File: config.mk
export PLATFORM = ihp-sg13g2
export DESIGN_NAME = uart_rx_flat
export DESIGN_NICKNAME = d
export VERILOG_FILES = /design/src/rtl/uart_rx_if.sv /design/src/rtl/uart_rx.sv /design/src/flat_wrapper.sv
export SDC_FILE = /design/constraint.sdc
export NUM_CORES = 1
export LEC_CHECK = 0
export BUFFER_PORTS_ARGS = -buffer_cell sg13g2_buf_2
export CORE_UTILIZATION = 55
export DETAILED_ROUTE_END_ITERATION = 10
export HOLD_SLACK_MARGIN = 0.08
export PLACE_DENSITY = 0.76
export SYNTH_ARGS = -nofsm -noshare
export SYNTH_HDL_FRONTEND = slang
export SYNTH_SLANG_ARGS = --single-unit
File: constraint.sdc
create_clock -name CLK -period 2.6 [get_ports CLK]
set_input_delay 0.39 -clock CLK [delete_from_list [all_inputs] [get_ports CLK]]
set_output_delay 0.39 -clock CLK [all_outputs]
set_load 0.005 [all_outputs]
File: src/rtl/uart_rx_if.sv
// uart_rx_if: serial line, frame configuration and received-data signals of uart_rx
`timescale 1ns/1ps
interface uart_rx_if #(parameter int DATA_WIDTH = 8);
    logic                  RX_IN;
    logic [5:0]            Prescale;
    logic                  PAR_EN;
    logic                  PAR_TYP;
    logic [DATA_WIDTH-1:0] P_DATA;
    logic                  Data_Valid;
    logic                  Par_Err;
    logic                  Stp_Err;
    modport master (output RX_IN, Prescale, PAR_EN, PAR_TYP, input P_DATA, Data_Valid, Par_Err, Stp_Err);
    modport slave (input RX_IN, Prescale, PAR_EN, PAR_TYP, output P_DATA, Data_Valid, Par_Err, Stp_Err);
endinterface

File: src/rtl/uart_rx.sv
// uart_rx: oversampling UART receiver with 3-sample majority vote, optional parity and stop check
`timescale 1ns/1ps
module uart_rx #(parameter int DATA_WIDTH = 8) (
    input logic     CLK,
    input logic     RST,
    uart_rx_if.slave bus
);
    localparam int IW = DATA_WIDTH > 1 ? $clog2(DATA_WIDTH) : 1;
    localparam logic [IW-1:0] LAST = IW'(DATA_WIDTH - 1);
    typedef enum logic [2:0] {IDLE, START, DATA, PARITY, STOP} state_t;
    state_t state_q, state_d;
    logic s1_q, s2_q;
    logic [5:0] cnt_q, cnt_d, pres_q, pres_d;
    logic [IW-1:0] idx_q, idx_d;
    logic [DATA_WIDTH-1:0] shift_q, shift_d, data_q, data_d;
    logic [1:0] samp_q, samp_d;
    logic bit_q, bit_d, par_en_q, par_en_d, par_typ_q, par_typ_d, perr_q, perr_d;
    logic dv_q, dv_d, pe_q, pe_d, se_q, se_d;
    logic rx_s, vote, at_s0, at_s1, at_vote, at_pe, at_end;
    logic [5:0] half;
    assign rx_s    = s2_q;
    assign half    = {1'b0, pres_q[5:1]};
    assign at_s0   = cnt_q == half - 6'd1;
    assign at_s1   = cnt_q == half;
    assign at_vote = cnt_q == half + 6'd1;
    assign at_pe   = cnt_q == half + 6'd2;
    assign at_end  = cnt_q == pres_q - 6'd1;
    // third sample is the live synchronized value, so the vote lands in a flop at P/2+2
    assign vote = (samp_q[0] & samp_q[1]) | (samp_q[0] & rx_s) | (samp_q[1] & rx_s);
    assign bus.P_DATA     = data_q;
    assign bus.Data_Valid = dv_q;
    assign bus.Par_Err    = pe_q;
    assign bus.Stp_Err    = se_q;
    always_comb begin
        state_d   = state_q;
        cnt_d     = cnt_q + 6'd1;
        pres_d    = pres_q;
        idx_d     = idx_q;
        shift_d   = shift_q;
        data_d    = data_q;
        samp_d    = {at_s1 ? rx_s : samp_q[1], at_s0 ? rx_s : samp_q[0]};
        bit_d     = bit_q;
        par_en_d  = par_en_q;
        par_typ_d = par_typ_q;
        perr_d    = perr_q;
        dv_d      = 1'b0;
        pe_d      = 1'b0;
        se_d      = 1'b0;
        case (state_q)
            IDLE: begin
                cnt_d = rx_s ? 6'd0 : 6'd1;
                if (!rx_s) begin
                    state_d   = START;
                    pres_d    = bus.Prescale;
                    par_en_d  = bus.PAR_EN;
                    par_typ_d = bus.PAR_TYP;
                    perr_d    = 1'b0;
                end
            end
            START: begin
                if (at_vote && vote) begin
                    state_d = IDLE;
                    cnt_d   = 6'd0;
                end else if (at_end) begin
                    state_d = DATA;
                    cnt_d   = 6'd0;
                    idx_d   = '0;
                end
            end
            DATA: begin
                if (at_vote) shift_d = {vote, shift_q[DATA_WIDTH-1:1]};
                if (at_end) begin
                    cnt_d = 6'd0;
                    idx_d = idx_q + 1'b1;
                    if (idx_q == LAST) state_d = par_en_q ? PARITY : STOP;
                end
            end
            PARITY: begin
                if (at_vote) bit_d = vote;
                if (at_pe && (bit_q != (^shift_q ^ par_typ_q))) begin
                    pe_d   = 1'b1;
                    perr_d = 1'b1;
                end
                if (at_end) begin
                    state_d = STOP;
                    cnt_d   = 6'd0;
                end
            end
            STOP: begin
                if (at_vote) begin
                    state_d = IDLE;
                    cnt_d   = 6'd0;
                    se_d    = !vote;
                    dv_d    = vote && !perr_q;
                    data_d  = (vote && !perr_q) ? shift_q : data_q;
                end
            end
            default: state_d = IDLE;
        endcase
    end
    always_ff @(posedge CLK or negedge RST) begin
        if (!RST) begin
            state_q   <= IDLE;
            s1_q      <= 1'b1;
            s2_q      <= 1'b1;
            cnt_q     <= '0;
            pres_q    <= '0;
            idx_q     <= '0;
            shift_q   <= '0;
            data_q    <= '0;
            samp_q    <= '0;
            bit_q     <= 1'b0;
            par_en_q  <= 1'b0;
            par_typ_q <= 1'b0;
            perr_q    <= 1'b0;
            dv_q      <= 1'b0;
            pe_q      <= 1'b0;
            se_q      <= 1'b0;
        end else begin
            state_q   <= state_d;
            s1_q      <= bus.RX_IN;
            s2_q      <= s1_q;
            cnt_q     <= cnt_d;
            pres_q    <= pres_d;
            idx_q     <= idx_d;
            shift_q   <= shift_d;
            data_q    <= data_d;
            samp_q    <= samp_d;
            bit_q     <= bit_d;
            par_en_q  <= par_en_d;
            par_typ_q <= par_typ_d;
            perr_q    <= perr_d;
            dv_q      <= dv_d;
            pe_q      <= pe_d;
            se_q      <= se_d;
        end
    end
endmodule

File: src/flat_wrapper.sv
// flat-port wrapper written by rule: the top's interface ports become plain ports
module uart_rx_flat 
#(parameter int DATA_WIDTH = 8)
  (CLK, RST, bus_RX_IN, bus_Prescale, bus_PAR_EN, bus_PAR_TYP, bus_P_DATA, bus_Data_Valid, bus_Par_Err, bus_Stp_Err);
  uart_rx_if #(.DATA_WIDTH(DATA_WIDTH)) bus_i ();
  input logic CLK;
  input logic RST;
  input wire logic [$bits(bus_i.RX_IN)-1:0] bus_RX_IN;
  input wire logic [$bits(bus_i.Prescale)-1:0] bus_Prescale;
  input wire logic [$bits(bus_i.PAR_EN)-1:0] bus_PAR_EN;
  input wire logic [$bits(bus_i.PAR_TYP)-1:0] bus_PAR_TYP;
  output wire logic [$bits(bus_i.P_DATA)-1:0] bus_P_DATA;
  output wire logic [$bits(bus_i.Data_Valid)-1:0] bus_Data_Valid;
  output wire logic [$bits(bus_i.Par_Err)-1:0] bus_Par_Err;
  output wire logic [$bits(bus_i.Stp_Err)-1:0] bus_Stp_Err;
  assign bus_i.RX_IN = bus_RX_IN;
  assign bus_i.Prescale = bus_Prescale;
  assign bus_i.PAR_EN = bus_PAR_EN;
  assign bus_i.PAR_TYP = bus_PAR_TYP;
  assign bus_P_DATA = bus_i.P_DATA;
  assign bus_Data_Valid = bus_i.Data_Valid;
  assign bus_Par_Err = bus_i.Par_Err;
  assign bus_Stp_Err = bus_i.Stp_Err;
  uart_rx #(.DATA_WIDTH(DATA_WIDTH)) u_core (.CLK(CLK), .RST(RST), .bus(bus_i));
endmodule
File: ihp-sg13g2_excerpts/config.mk
# Excerpt of ihp-sg13g2/config.mk
# A value set with ?= is a default, which the design's own settings replace.
export DONT_USE_CELLS += \
sg13g2_lgcp_1 \
sg13g2_sighold \
sg13g2_slgcp_1 \
sg13g2_dfrbp_2
export IO_PLACER_V ?= Metal2
export IO_PLACER_H ?= Metal3
export CORE_MARGIN ?= 17.5
export PLACE_DENSITY ?= 0.65
export MIN_ROUTING_LAYER    ?= Metal2
export MAX_ROUTING_LAYER    ?= Metal5
File: ihp-sg13g2_excerpts/tech.lef
# Excerpt of ihp-sg13g2/lef/sg13g2_tech.lef
LAYER Metal2
  TYPE ROUTING ;
  DIRECTION VERTICAL ;
  PITCH 0.48 ;
  WIDTH 0.20 ;
END Metal2
LAYER Metal3
  TYPE ROUTING ;
  DIRECTION HORIZONTAL ;
  PITCH 0.42 ;
  WIDTH 0.20 ;
END Metal3
LAYER Metal4
  TYPE ROUTING ;
  DIRECTION VERTICAL ;
  PITCH 0.48 ;
  WIDTH 0.20 ;
END Metal4
LAYER Metal5
  TYPE ROUTING ;
  DIRECTION HORIZONTAL ;
  PITCH 0.42 ;
  WIDTH 0.20 ;
END Metal5
# Excerpt of ihp-sg13g2/lef/sg13g2_stdcell.lef
SITE CoreSite
  CLASS CORE ;
  SIZE 0.48 BY 3.78 ;
END CoreSite
File: ihp-sg13g2_excerpts/setRC.tcl
# Excerpt of ihp-sg13g2/setRC.tcl
# kohm/um and pF/um, for estimates until the routed wires are extracted.
set_layer_rc -layer Metal2 -resistance 2.53519E-03 -capacitance 1.69121E-04
set_layer_rc -layer Metal3 -resistance 1.54329E-03 -capacitance 1.82832E-04
set_layer_rc -layer Metal4 -resistance 6.31424E-04 -capacitance 1.66454E-04
set_layer_rc -layer Metal5 -resistance 6.84051E-04 -capacitance 8.57431E-05
set_wire_rc -signal -resistance 2.07259E-03 -capacitance 1.73072E-04
set_wire_rc -clock -resistance 2.48603E-03 -capacitance 1.44812E-04
File: ihp-sg13g2_excerpts/cells.lib
/* Excerpt of the cell library that the flow read, with its values unchanged. It holds, for a
   selection of cell families, the type with the most instances after synthesis. Some cells of the
   worst setup path after synthesis are included. Delay tables are given for some arcs of that path.
   Of an arc's conditions, only those that set its delay on the path are kept. Further tables are
   examples, with their first few index points only. Everything else is left out. */
/* ihp-sg13g2/lib/sg13g2_stdcell_typ_1p20V_25C.lib */
library (sg13g2_stdcell_typ_1p20V_25C) {
  delay_model : table_lookup;
  capacitive_load_unit (1,pf);
  leakage_power_unit : "1pW";
  time_unit : "1ns";
  voltage_unit : "1V";
  nom_temperature : 25;
  nom_voltage : 1.2;
  operating_conditions (sg13g2_stdcell_typ_1p20V_25C) {
    process : 1;
    temperature : 25;
    voltage : 1.2;
  }
  lu_table_template (TIMING_DELAY_7x7ds1) {
    variable_1 : input_net_transition;
    variable_2 : total_output_net_capacitance;
  }
  power_lut_template (passive_POWER_7x1ds1) {
    variable_1 : input_transition_time;
  }
  cell (sg13g2_a221oi_1) {
    area : 14.5152;
    pin (Y) {
      direction : "output";
      function : "!((A1*A2)+(B1*B2)+C1)";
      timing () {
        related_pin : "A2";
        timing_sense : negative_unate;
        timing_type : combinational;
        when : "(A1 * B1 * !B2 * !C1)";
        cell_rise (TIMING_DELAY_7x7ds1) {
          index_1 ("0.0186, 0.0966, 0.174, 0.3294, 0.6408, 1.263, 2.5074");
          index_2 ("0.001, 0.0234, 0.039, 0.0648, 0.108, 0.18, 0.3");
          values ( \
            "0.118621, 0.318279, 0.455509, 0.682144, 1.06126, 1.69295, 2.74547", \
            "0.148888, 0.349803, 0.48724, 0.714417, 1.09371, 1.72585, 2.77782", \
            "0.16945, 0.373222, 0.510878, 0.738071, 1.11769, 1.74922, 2.80309", \
            "0.200227, 0.415539, 0.554807, 0.782205, 1.16219, 1.79458, 2.84683", \
            "0.241427, 0.486626, 0.633852, 0.867223, 1.24912, 1.88153, 2.93511", \
            "0.2868, 0.592015, 0.759565, 1.01333, 1.41199, 2.05194, 3.10514", \
            "0.339234, 0.742133, 0.949066, 1.24206, 1.68704, 2.36914, 3.44898" \
          );
        }
      }
    }
    pin (A1) {
      direction : "input";
      capacitance : 0.00296655;
    }
    pin (A2) {
      direction : "input";
      capacitance : 0.00300247;
    }
    pin (B1) {
      direction : "input";
      capacitance : 0.00292453;
    }
    pin (B2) {
      direction : "input";
      capacitance : 0.00302059;
    }
    pin (C1) {
      direction : "input";
      capacitance : 0.0028559;
    }
  }
  cell (sg13g2_and4_2) {
    area : 16.3296;
    pin (X) {
      direction : "output";
      function : "(A*B*C*D)";
      timing () {
        related_pin : "B";
        timing_sense : positive_unate;
        timing_type : combinational;
        cell_rise (TIMING_DELAY_7x7ds1) {
          index_1 ("0.0186, 0.0966, 0.174, 0.3294, 0.6408, 1.263, 2.5074");
          index_2 ("0.001, 0.0468, 0.078, 0.1296, 0.216, 0.36, 0.6");
          values ( \
            "0.155848, 0.25536, 0.30266, 0.376285, 0.496737, 0.69657, 1.02923", \
            "0.186775, 0.286222, 0.333966, 0.40784, 0.528726, 0.729299, 1.0614", \
            "0.213057, 0.31363, 0.361474, 0.435589, 0.556512, 0.756445, 1.08883", \
            "0.255704, 0.359395, 0.407489, 0.482379, 0.603375, 0.803227, 1.13588", \
            "0.320903, 0.430683, 0.48027, 0.554422, 0.675076, 0.875278, 1.20759", \
            "0.414826, 0.538418, 0.589043, 0.663242, 0.784082, 0.982781, 1.3152", \
            "0.547761, 0.693038, 0.749237, 0.828113, 0.949777, 1.14785, 1.47862" \
          );
        }
      }
    }
    pin (A) {
      direction : "input";
      capacitance : 0.00237367;
    }
    pin (B) {
      direction : "input";
      capacitance : 0.00249258;
    }
    pin (C) {
      direction : "input";
      capacitance : 0.00249039;
    }
    pin (D) {
      direction : "input";
      capacitance : 0.0024971;
    }
  }
  cell (sg13g2_buf_4) {
    area : 14.5152;
    pin (X) {
      direction : "output";
      function : "A";
      timing () {
        related_pin : "A";
        timing_sense : positive_unate;
        timing_type : combinational;
        cell_fall (TIMING_DELAY_7x7ds1) {
          index_1 ("0.0186, 0.0966, 0.174, 0.3294, 0.6408, 1.263, 2.5074");
          index_2 ("0.001, 0.0936, 0.156, 0.2592, 0.432, 0.72, 1.2");
          values ( \
            "0.0624446, 0.126646, 0.162059, 0.219971, 0.3164, 0.47678, 0.744084", \
            "0.0998451, 0.165055, 0.200625, 0.258456, 0.354944, 0.515315, 0.782426", \
            "0.124525, 0.191821, 0.227359, 0.285247, 0.381483, 0.541902, 0.809068", \
            "0.159644, 0.231784, 0.267445, 0.325087, 0.421314, 0.581694, 0.848629", \
            "0.206049, 0.287523, 0.324136, 0.381138, 0.476863, 0.636349, 0.903047", \
            "0.260422, 0.356317, 0.393672, 0.451581, 0.546171, 0.704788, 0.970741", \
            "0.316414, 0.433542, 0.476436, 0.536923, 0.632485, 0.792146, 1.05667" \
          );
        }
      }
    }
    pin (A) {
      direction : "input";
      capacitance : 0.00370215;
    }
  }
  cell (sg13g2_dfrbpq_1) {
    area : 48.9888;
    cell_leakage_power : 510.516;
    pin (Q) {
      direction : "output";
      function : "IQ";
    }
    pin (CLK) {
      direction : "input";
      capacitance : 0.00276968;
      internal_power () {
        rise_power (passive_POWER_7x1ds1) {
          index_1 ("0.0186, 0.0966, 0.174");
          values ( \
            "0.0110468, 0.0106605, 0.0106869" \
          );
        }
      }
    }
    pin (D) {
      direction : "input";
      capacitance : 0.00141962;
    }
    pin (RESET_B) {
      direction : "input";
      capacitance : 0.00508666;
    }
    ff (IQ,IQN) {
      clear : "RESET_B'";
      clocked_on : "CLK";
      next_state : "D";
    }
  }
  cell (sg13g2_nand2_1) {
    area : 7.2576;
    cell_leakage_power : 81.2456;
    pin (Y) {
      direction : "output";
      function : "!(A*B)";
    }
    pin (A) {
      direction : "input";
      capacitance : 0.00288593;
    }
    pin (B) {
      direction : "input";
      capacitance : 0.00297812;
    }
  }
  cell (sg13g2_xnor2_1) {
    area : 14.5152;
    cell_leakage_power : 194.767;
    pin (Y) {
      direction : "output";
      function : "!(A^B)";
    }
    pin (A) {
      direction : "input";
      capacitance : 0.00562179;
    }
    pin (B) {
      direction : "input";
      capacitance : 0.00508831;
    }
  }
}
# --- Cells and area after synthesis, for the excerpt's cell types ---
synth_cells_by_type:
  columns: ["lib_cell", "count", "total_area_um2"]
  rows:
  - ["dfrbpq_1", 45, 2204.5]
  - ["nand2_1", 23, 166.9]
  - ["xnor2_1", 21, 304.8]
  - ["a221oi_1", 5, 72.6]
  - ["buf_4", 2, 29.0]
  - ["and4_2", 1, 16.3]
  - ["other types (25)", 165, 1729.0]
  - ["total", 262, 4523.2]

# --- Cell delays on the worst setup path before layout ---
# Ideal clock, no wire load.
synth_path_start:
  path_kind: "reg2reg"
  launch_clock_arrival_ns: 0.0000
synth_arcs:
  columns: ["lib_cell", "pins", "edges", "input_slew_ns", "output_load_pF", "arc_delay_ns", "out_arrival_ns"]
  rows:
  - ["dfrbpq_1", "CLK to Q", "rise to fall", 0.0000, 0.0084, 0.1635, 0.1635]
  - ["buf_8", "A to X", "fall to fall", 0.0358, 0.0272, 0.0805, 0.2440]
  - ["xor2_1", "A to X", "fall to fall", 0.0263, 0.0201, 0.1431, 0.3871]
  - ["or4_1", "B to X", "fall to fall", 0.1415, 0.0054, 0.2366, 0.6237]
  - ["a221oi_1", "A2 to Y", "fall to rise", 0.0504, 0.0056, 0.1724, 0.7961]
  - ["and4_2", "B to X", "rise to rise", 0.1447, 0.0175, 0.2392, 1.0353]
  - ["and2_1", "A to X", "rise to rise", 0.0714, 0.0119, 0.1218, 1.1571]
  - ["nand3b_1", "B to Y", "rise to fall", 0.0632, 0.0036, 0.0864, 1.2435]
  - ["buf_4", "A to X", "fall to fall", 0.0612, 0.0428, 0.1122, 1.3557]
  - ["mux2_1", "S to X", "fall to rise", 0.0478, 0.0014, 0.1293, 1.4850]
synth_path_end:
  t_arrival_ns: 1.4850
  t_required_ns: 2.4821
  slack_ns: 0.9971

==> results.py <==
metrics = {
    "power_and_ir_drop": {
        "p_leak_uw": 0.208,
        "clockPowerShare_pct": 12.0,
        "peakVddDrop_mv": 3.93,
        "intPower_uw": 1610,
        "p_comb_share_pct": 33.9,
        "seqPwrFrac_pct": 54.1,
        "sw_frac_of_total_pct": 30.3,
        "powerDensity_nw_per_um2": 477,
        "p_switching_uw": 700,
    },
    "layout": {
        "antenna_cells": 0,
        "register_area_um2": 2200,
        "utilization_pct": 61.7,
        "final_cell_mix": "dfrbpq_1, nand2_1, xnor2_1, buf_2",
        "fin_cells": 297,
        "fillCellCount": 412,
        "multi_input_area_um2": 2110,
        "final_common_cell": "dfrbpq_1",
        "syn_to_final_growth_pct": 7.06,
        "drive_above_1_share_pct": 10.8,
        "nets": 307,
    },
    "worst_setup_path": {
        "critPathCaptureType": "flop",
        "cp.required_ns": 2.70,
        "cp-start-kind": "flop",
        "critical_path_class": "reg -> reg",
        "crit_fanout": 8,
        "arrival_ns": 2.11,
    },
    "clocking": {
        "clockRootBuffer": "buf_4",
        "clk_pin_slew_worst_paths_ns": 0.05,
        "cts_setup_buffers": 0,
        "postCtsHoldBufs": 0,
        "post_cts_resize_count": 0,
        "clock_sinks": 45,
        "htreeDepth": 3,
        "insertion_delay_ns": 0.22,
        "cts_tree": "built",
        "cts_buffers": 9,
        "clockBufferDepth": 2,
    },
    "hold_path": {
        "min_path_type": "reg -> reg",
    },
    "logic_synthesis": {
        "synthFlopType": "dfrbpq_1",
        "syn-num-nets": 273,
        "syn_area_per_cell_um2": 17.3,
        "ys_ff_latch": 45,
        "synth.yosys.seq_area_share_pct": 48.7,
        "yosysWarnings": 1,
        "synth_cell_types": 31,
        "synth_area_um2": 4520,
        "syn_inst": 262,
    },
    "global_route": {
        "grtUsageTotal_pct": 6.59,
        "grt_pass1_wl_mm": 11.8,
        "antenna_found_initial": 0,
        "grt_pass1_vias": 1996,
        "overflow": 0,
        "grt_max_degree": 9,
    },
    "placement": {
        "place_inst": 285,
        "dp_hpwl_mm": 5.40,
        "place.gp.congestion": 0.486,
        "portBuffers": 21,
    },
    "floorplan": {
        "start_util_pct": 57.7,
        "die_w_um": 126,
        "io_pins": 22,
        "die_h_um": 126,
        "nWellTaps": 0,
        "num_rows": 23,
        "die-area_um2": 15800,
        "core_um2": 7850,
    },
    "route": {
        "drtIter0Drc": 125,
        "drc_errors": 0,
        "routed_wirelength_mm": 7.06,
        "vias_per_cell": 6.49,
        "drtAntennaViolNets": 0,
        "wl_per_cell_um": 23.8,
        "firstDrtPassIters": 4,
        "vias": 1929,
    },
    "timing": {
        "fin_skew_ns": 0.00718,
        "hold_violations": 0,
        "fin_crit_ns": 2.01,
        "rsz0062_at_grt": "no",
        "timing.hold.ws_ns": 0.199,
        "tightest_slew_ns": 0.429,
        "setup_viol": 0,
        "drv_fanout": 0,
        "drv_slew": 0,
        "fmax_mhz": 498,
        "maxSlewHeadroom_pct": 82.9,
        "fin_setup_tns_ns": 0,
        "period_share_pct": 77.3,
    },
    "status": {
        "status": "completed",
    },
    "job": {
        "max-cap-violations": 0,
    },
}
==> flip-flops by register name, summed over array words and instances, names as in the netlist, 2 cells and up <==
signal,cells
u_core.state_q,3
u_core.bus.P_DATA,8
u_core.shift_q,8
u_core.cnt_q,6
u_core.idx_q,3
u_core.samp_q,2
u_core.pres_q,6
==> area by class of cell <==
cell class	instances	area share, %
timing repair buffer	34	5.88
sequential	45	45.5
clock buffer	9	2.70
clock inverter	3	0.337
multi-input combinational	189	43.6
inverter	17	1.91
==> Yosys cell counts, types with 8 or more instances <==
cell / n / area share [%]
xnor2_1: 21 / 6.7
nand2_1: 23 / 3.7
inv_1: 17 / 2.0
a21o_1: 9 / 2.5
and2_1: 8 / 1.6
o21ai_1: 15 / 3.0
nor2_1: 11 / 1.8
a21oi_1: 15 / 3.0
dfrbpq_1: 45 / 49
mux2_1: 20 / 8.0
nand3_1: 10 / 2.0
==> worst max-delay path, cell delays in order, from the launching register on <==
cell and delay [ns]:
dfrbpq_1 0.25, buf_1 0.18, xor2_1 0.16, or4_1 0.20, a221oi_1 0.19, and4_2 0.26, and2_1 0.14, nand3b_1 0.12
buf_1 0.21, mux2_1 0.17
==> power groups by stage <==
| stage | Clock (uW) | Combinational (uW) | Sequential, uW |
|---|---|---|---|
| final | 277 | 783 | 1250 |
| after global routing | 315 | 877 | 1270 |
| after CTS | 288 | 775 | 1250 |
| after detailed placement | 0 | 768 | 1260 |
| after global placement | 0 | 761 | 1260 |
| after floorplan | 0 | 661 | 1210 |
==> per-layer routing <==
layer / up-vias / GRT usage [%] / wire length, um
Metal2: 863 / 16.4 / 3490
Metal5: - / 0.0920 / 26
Metal4: 2 / 0 / 218
Metal1: 1018 / - / -
Metal3: 46 / 10.6 / 3320
==> worst paths after layout <==
check	end	slack, ns	cells past startpoint	start
max	u_core.bus.P_DATA[1]$_DFFE_PN0P_	0.59	9	u_core.pres_q[3]$_DFFE_PN0P_
min	u_core.rx_s$_DFF_PN1_	0.20	0	u_core.s1_q$_DFF_PN1_
max reg2reg	u_core.bus.P_DATA[1]$_DFFE_PN0P_	0.59	9	u_core.pres_q[3]$_DFFE_PN0P_
min reg2reg	u_core.rx_s$_DFF_PN1_	0.20	0	u_core.s1_q$_DFF_PN1_
max in group asynchronous	u_core.bus.Data_Valid$_DFF_PN0_	1.69	3	RST
min in group asynchronous	u_core.bus.P_DATA[6]$_DFFE_PN0P_	0.41	1	RST
==> logic make-up (layout without fill, tap and decap cells) <==
kind of cell / after synthesis / after routing / share of synthesized area [%]
AOI/OAI and AO/OA: 47 / 47 / 10.9
xor gates and xnor gates: 27 / 27 / 8.66
buffers and inverters: 28 / 63 / 4.53
DFF: 45 / 45 / 48.7
muxes: 20 / 20 / 8.02
and+or+nand+nor: 95 / 95 / 19.2
==> stage by stage <==
step	power (uW)	cell area, um^2	setup slack (ns)
after floorplan	1870	4520	0.997
after global placement	2020	4700	0.710
after detailed placement	2030	4700	0.636
after CTS	2310	4840	0.605
after global routing	2460	4840	0.438
final	2310	4840	0.591
No activity file was read; power rests on OpenSTA's default activity.
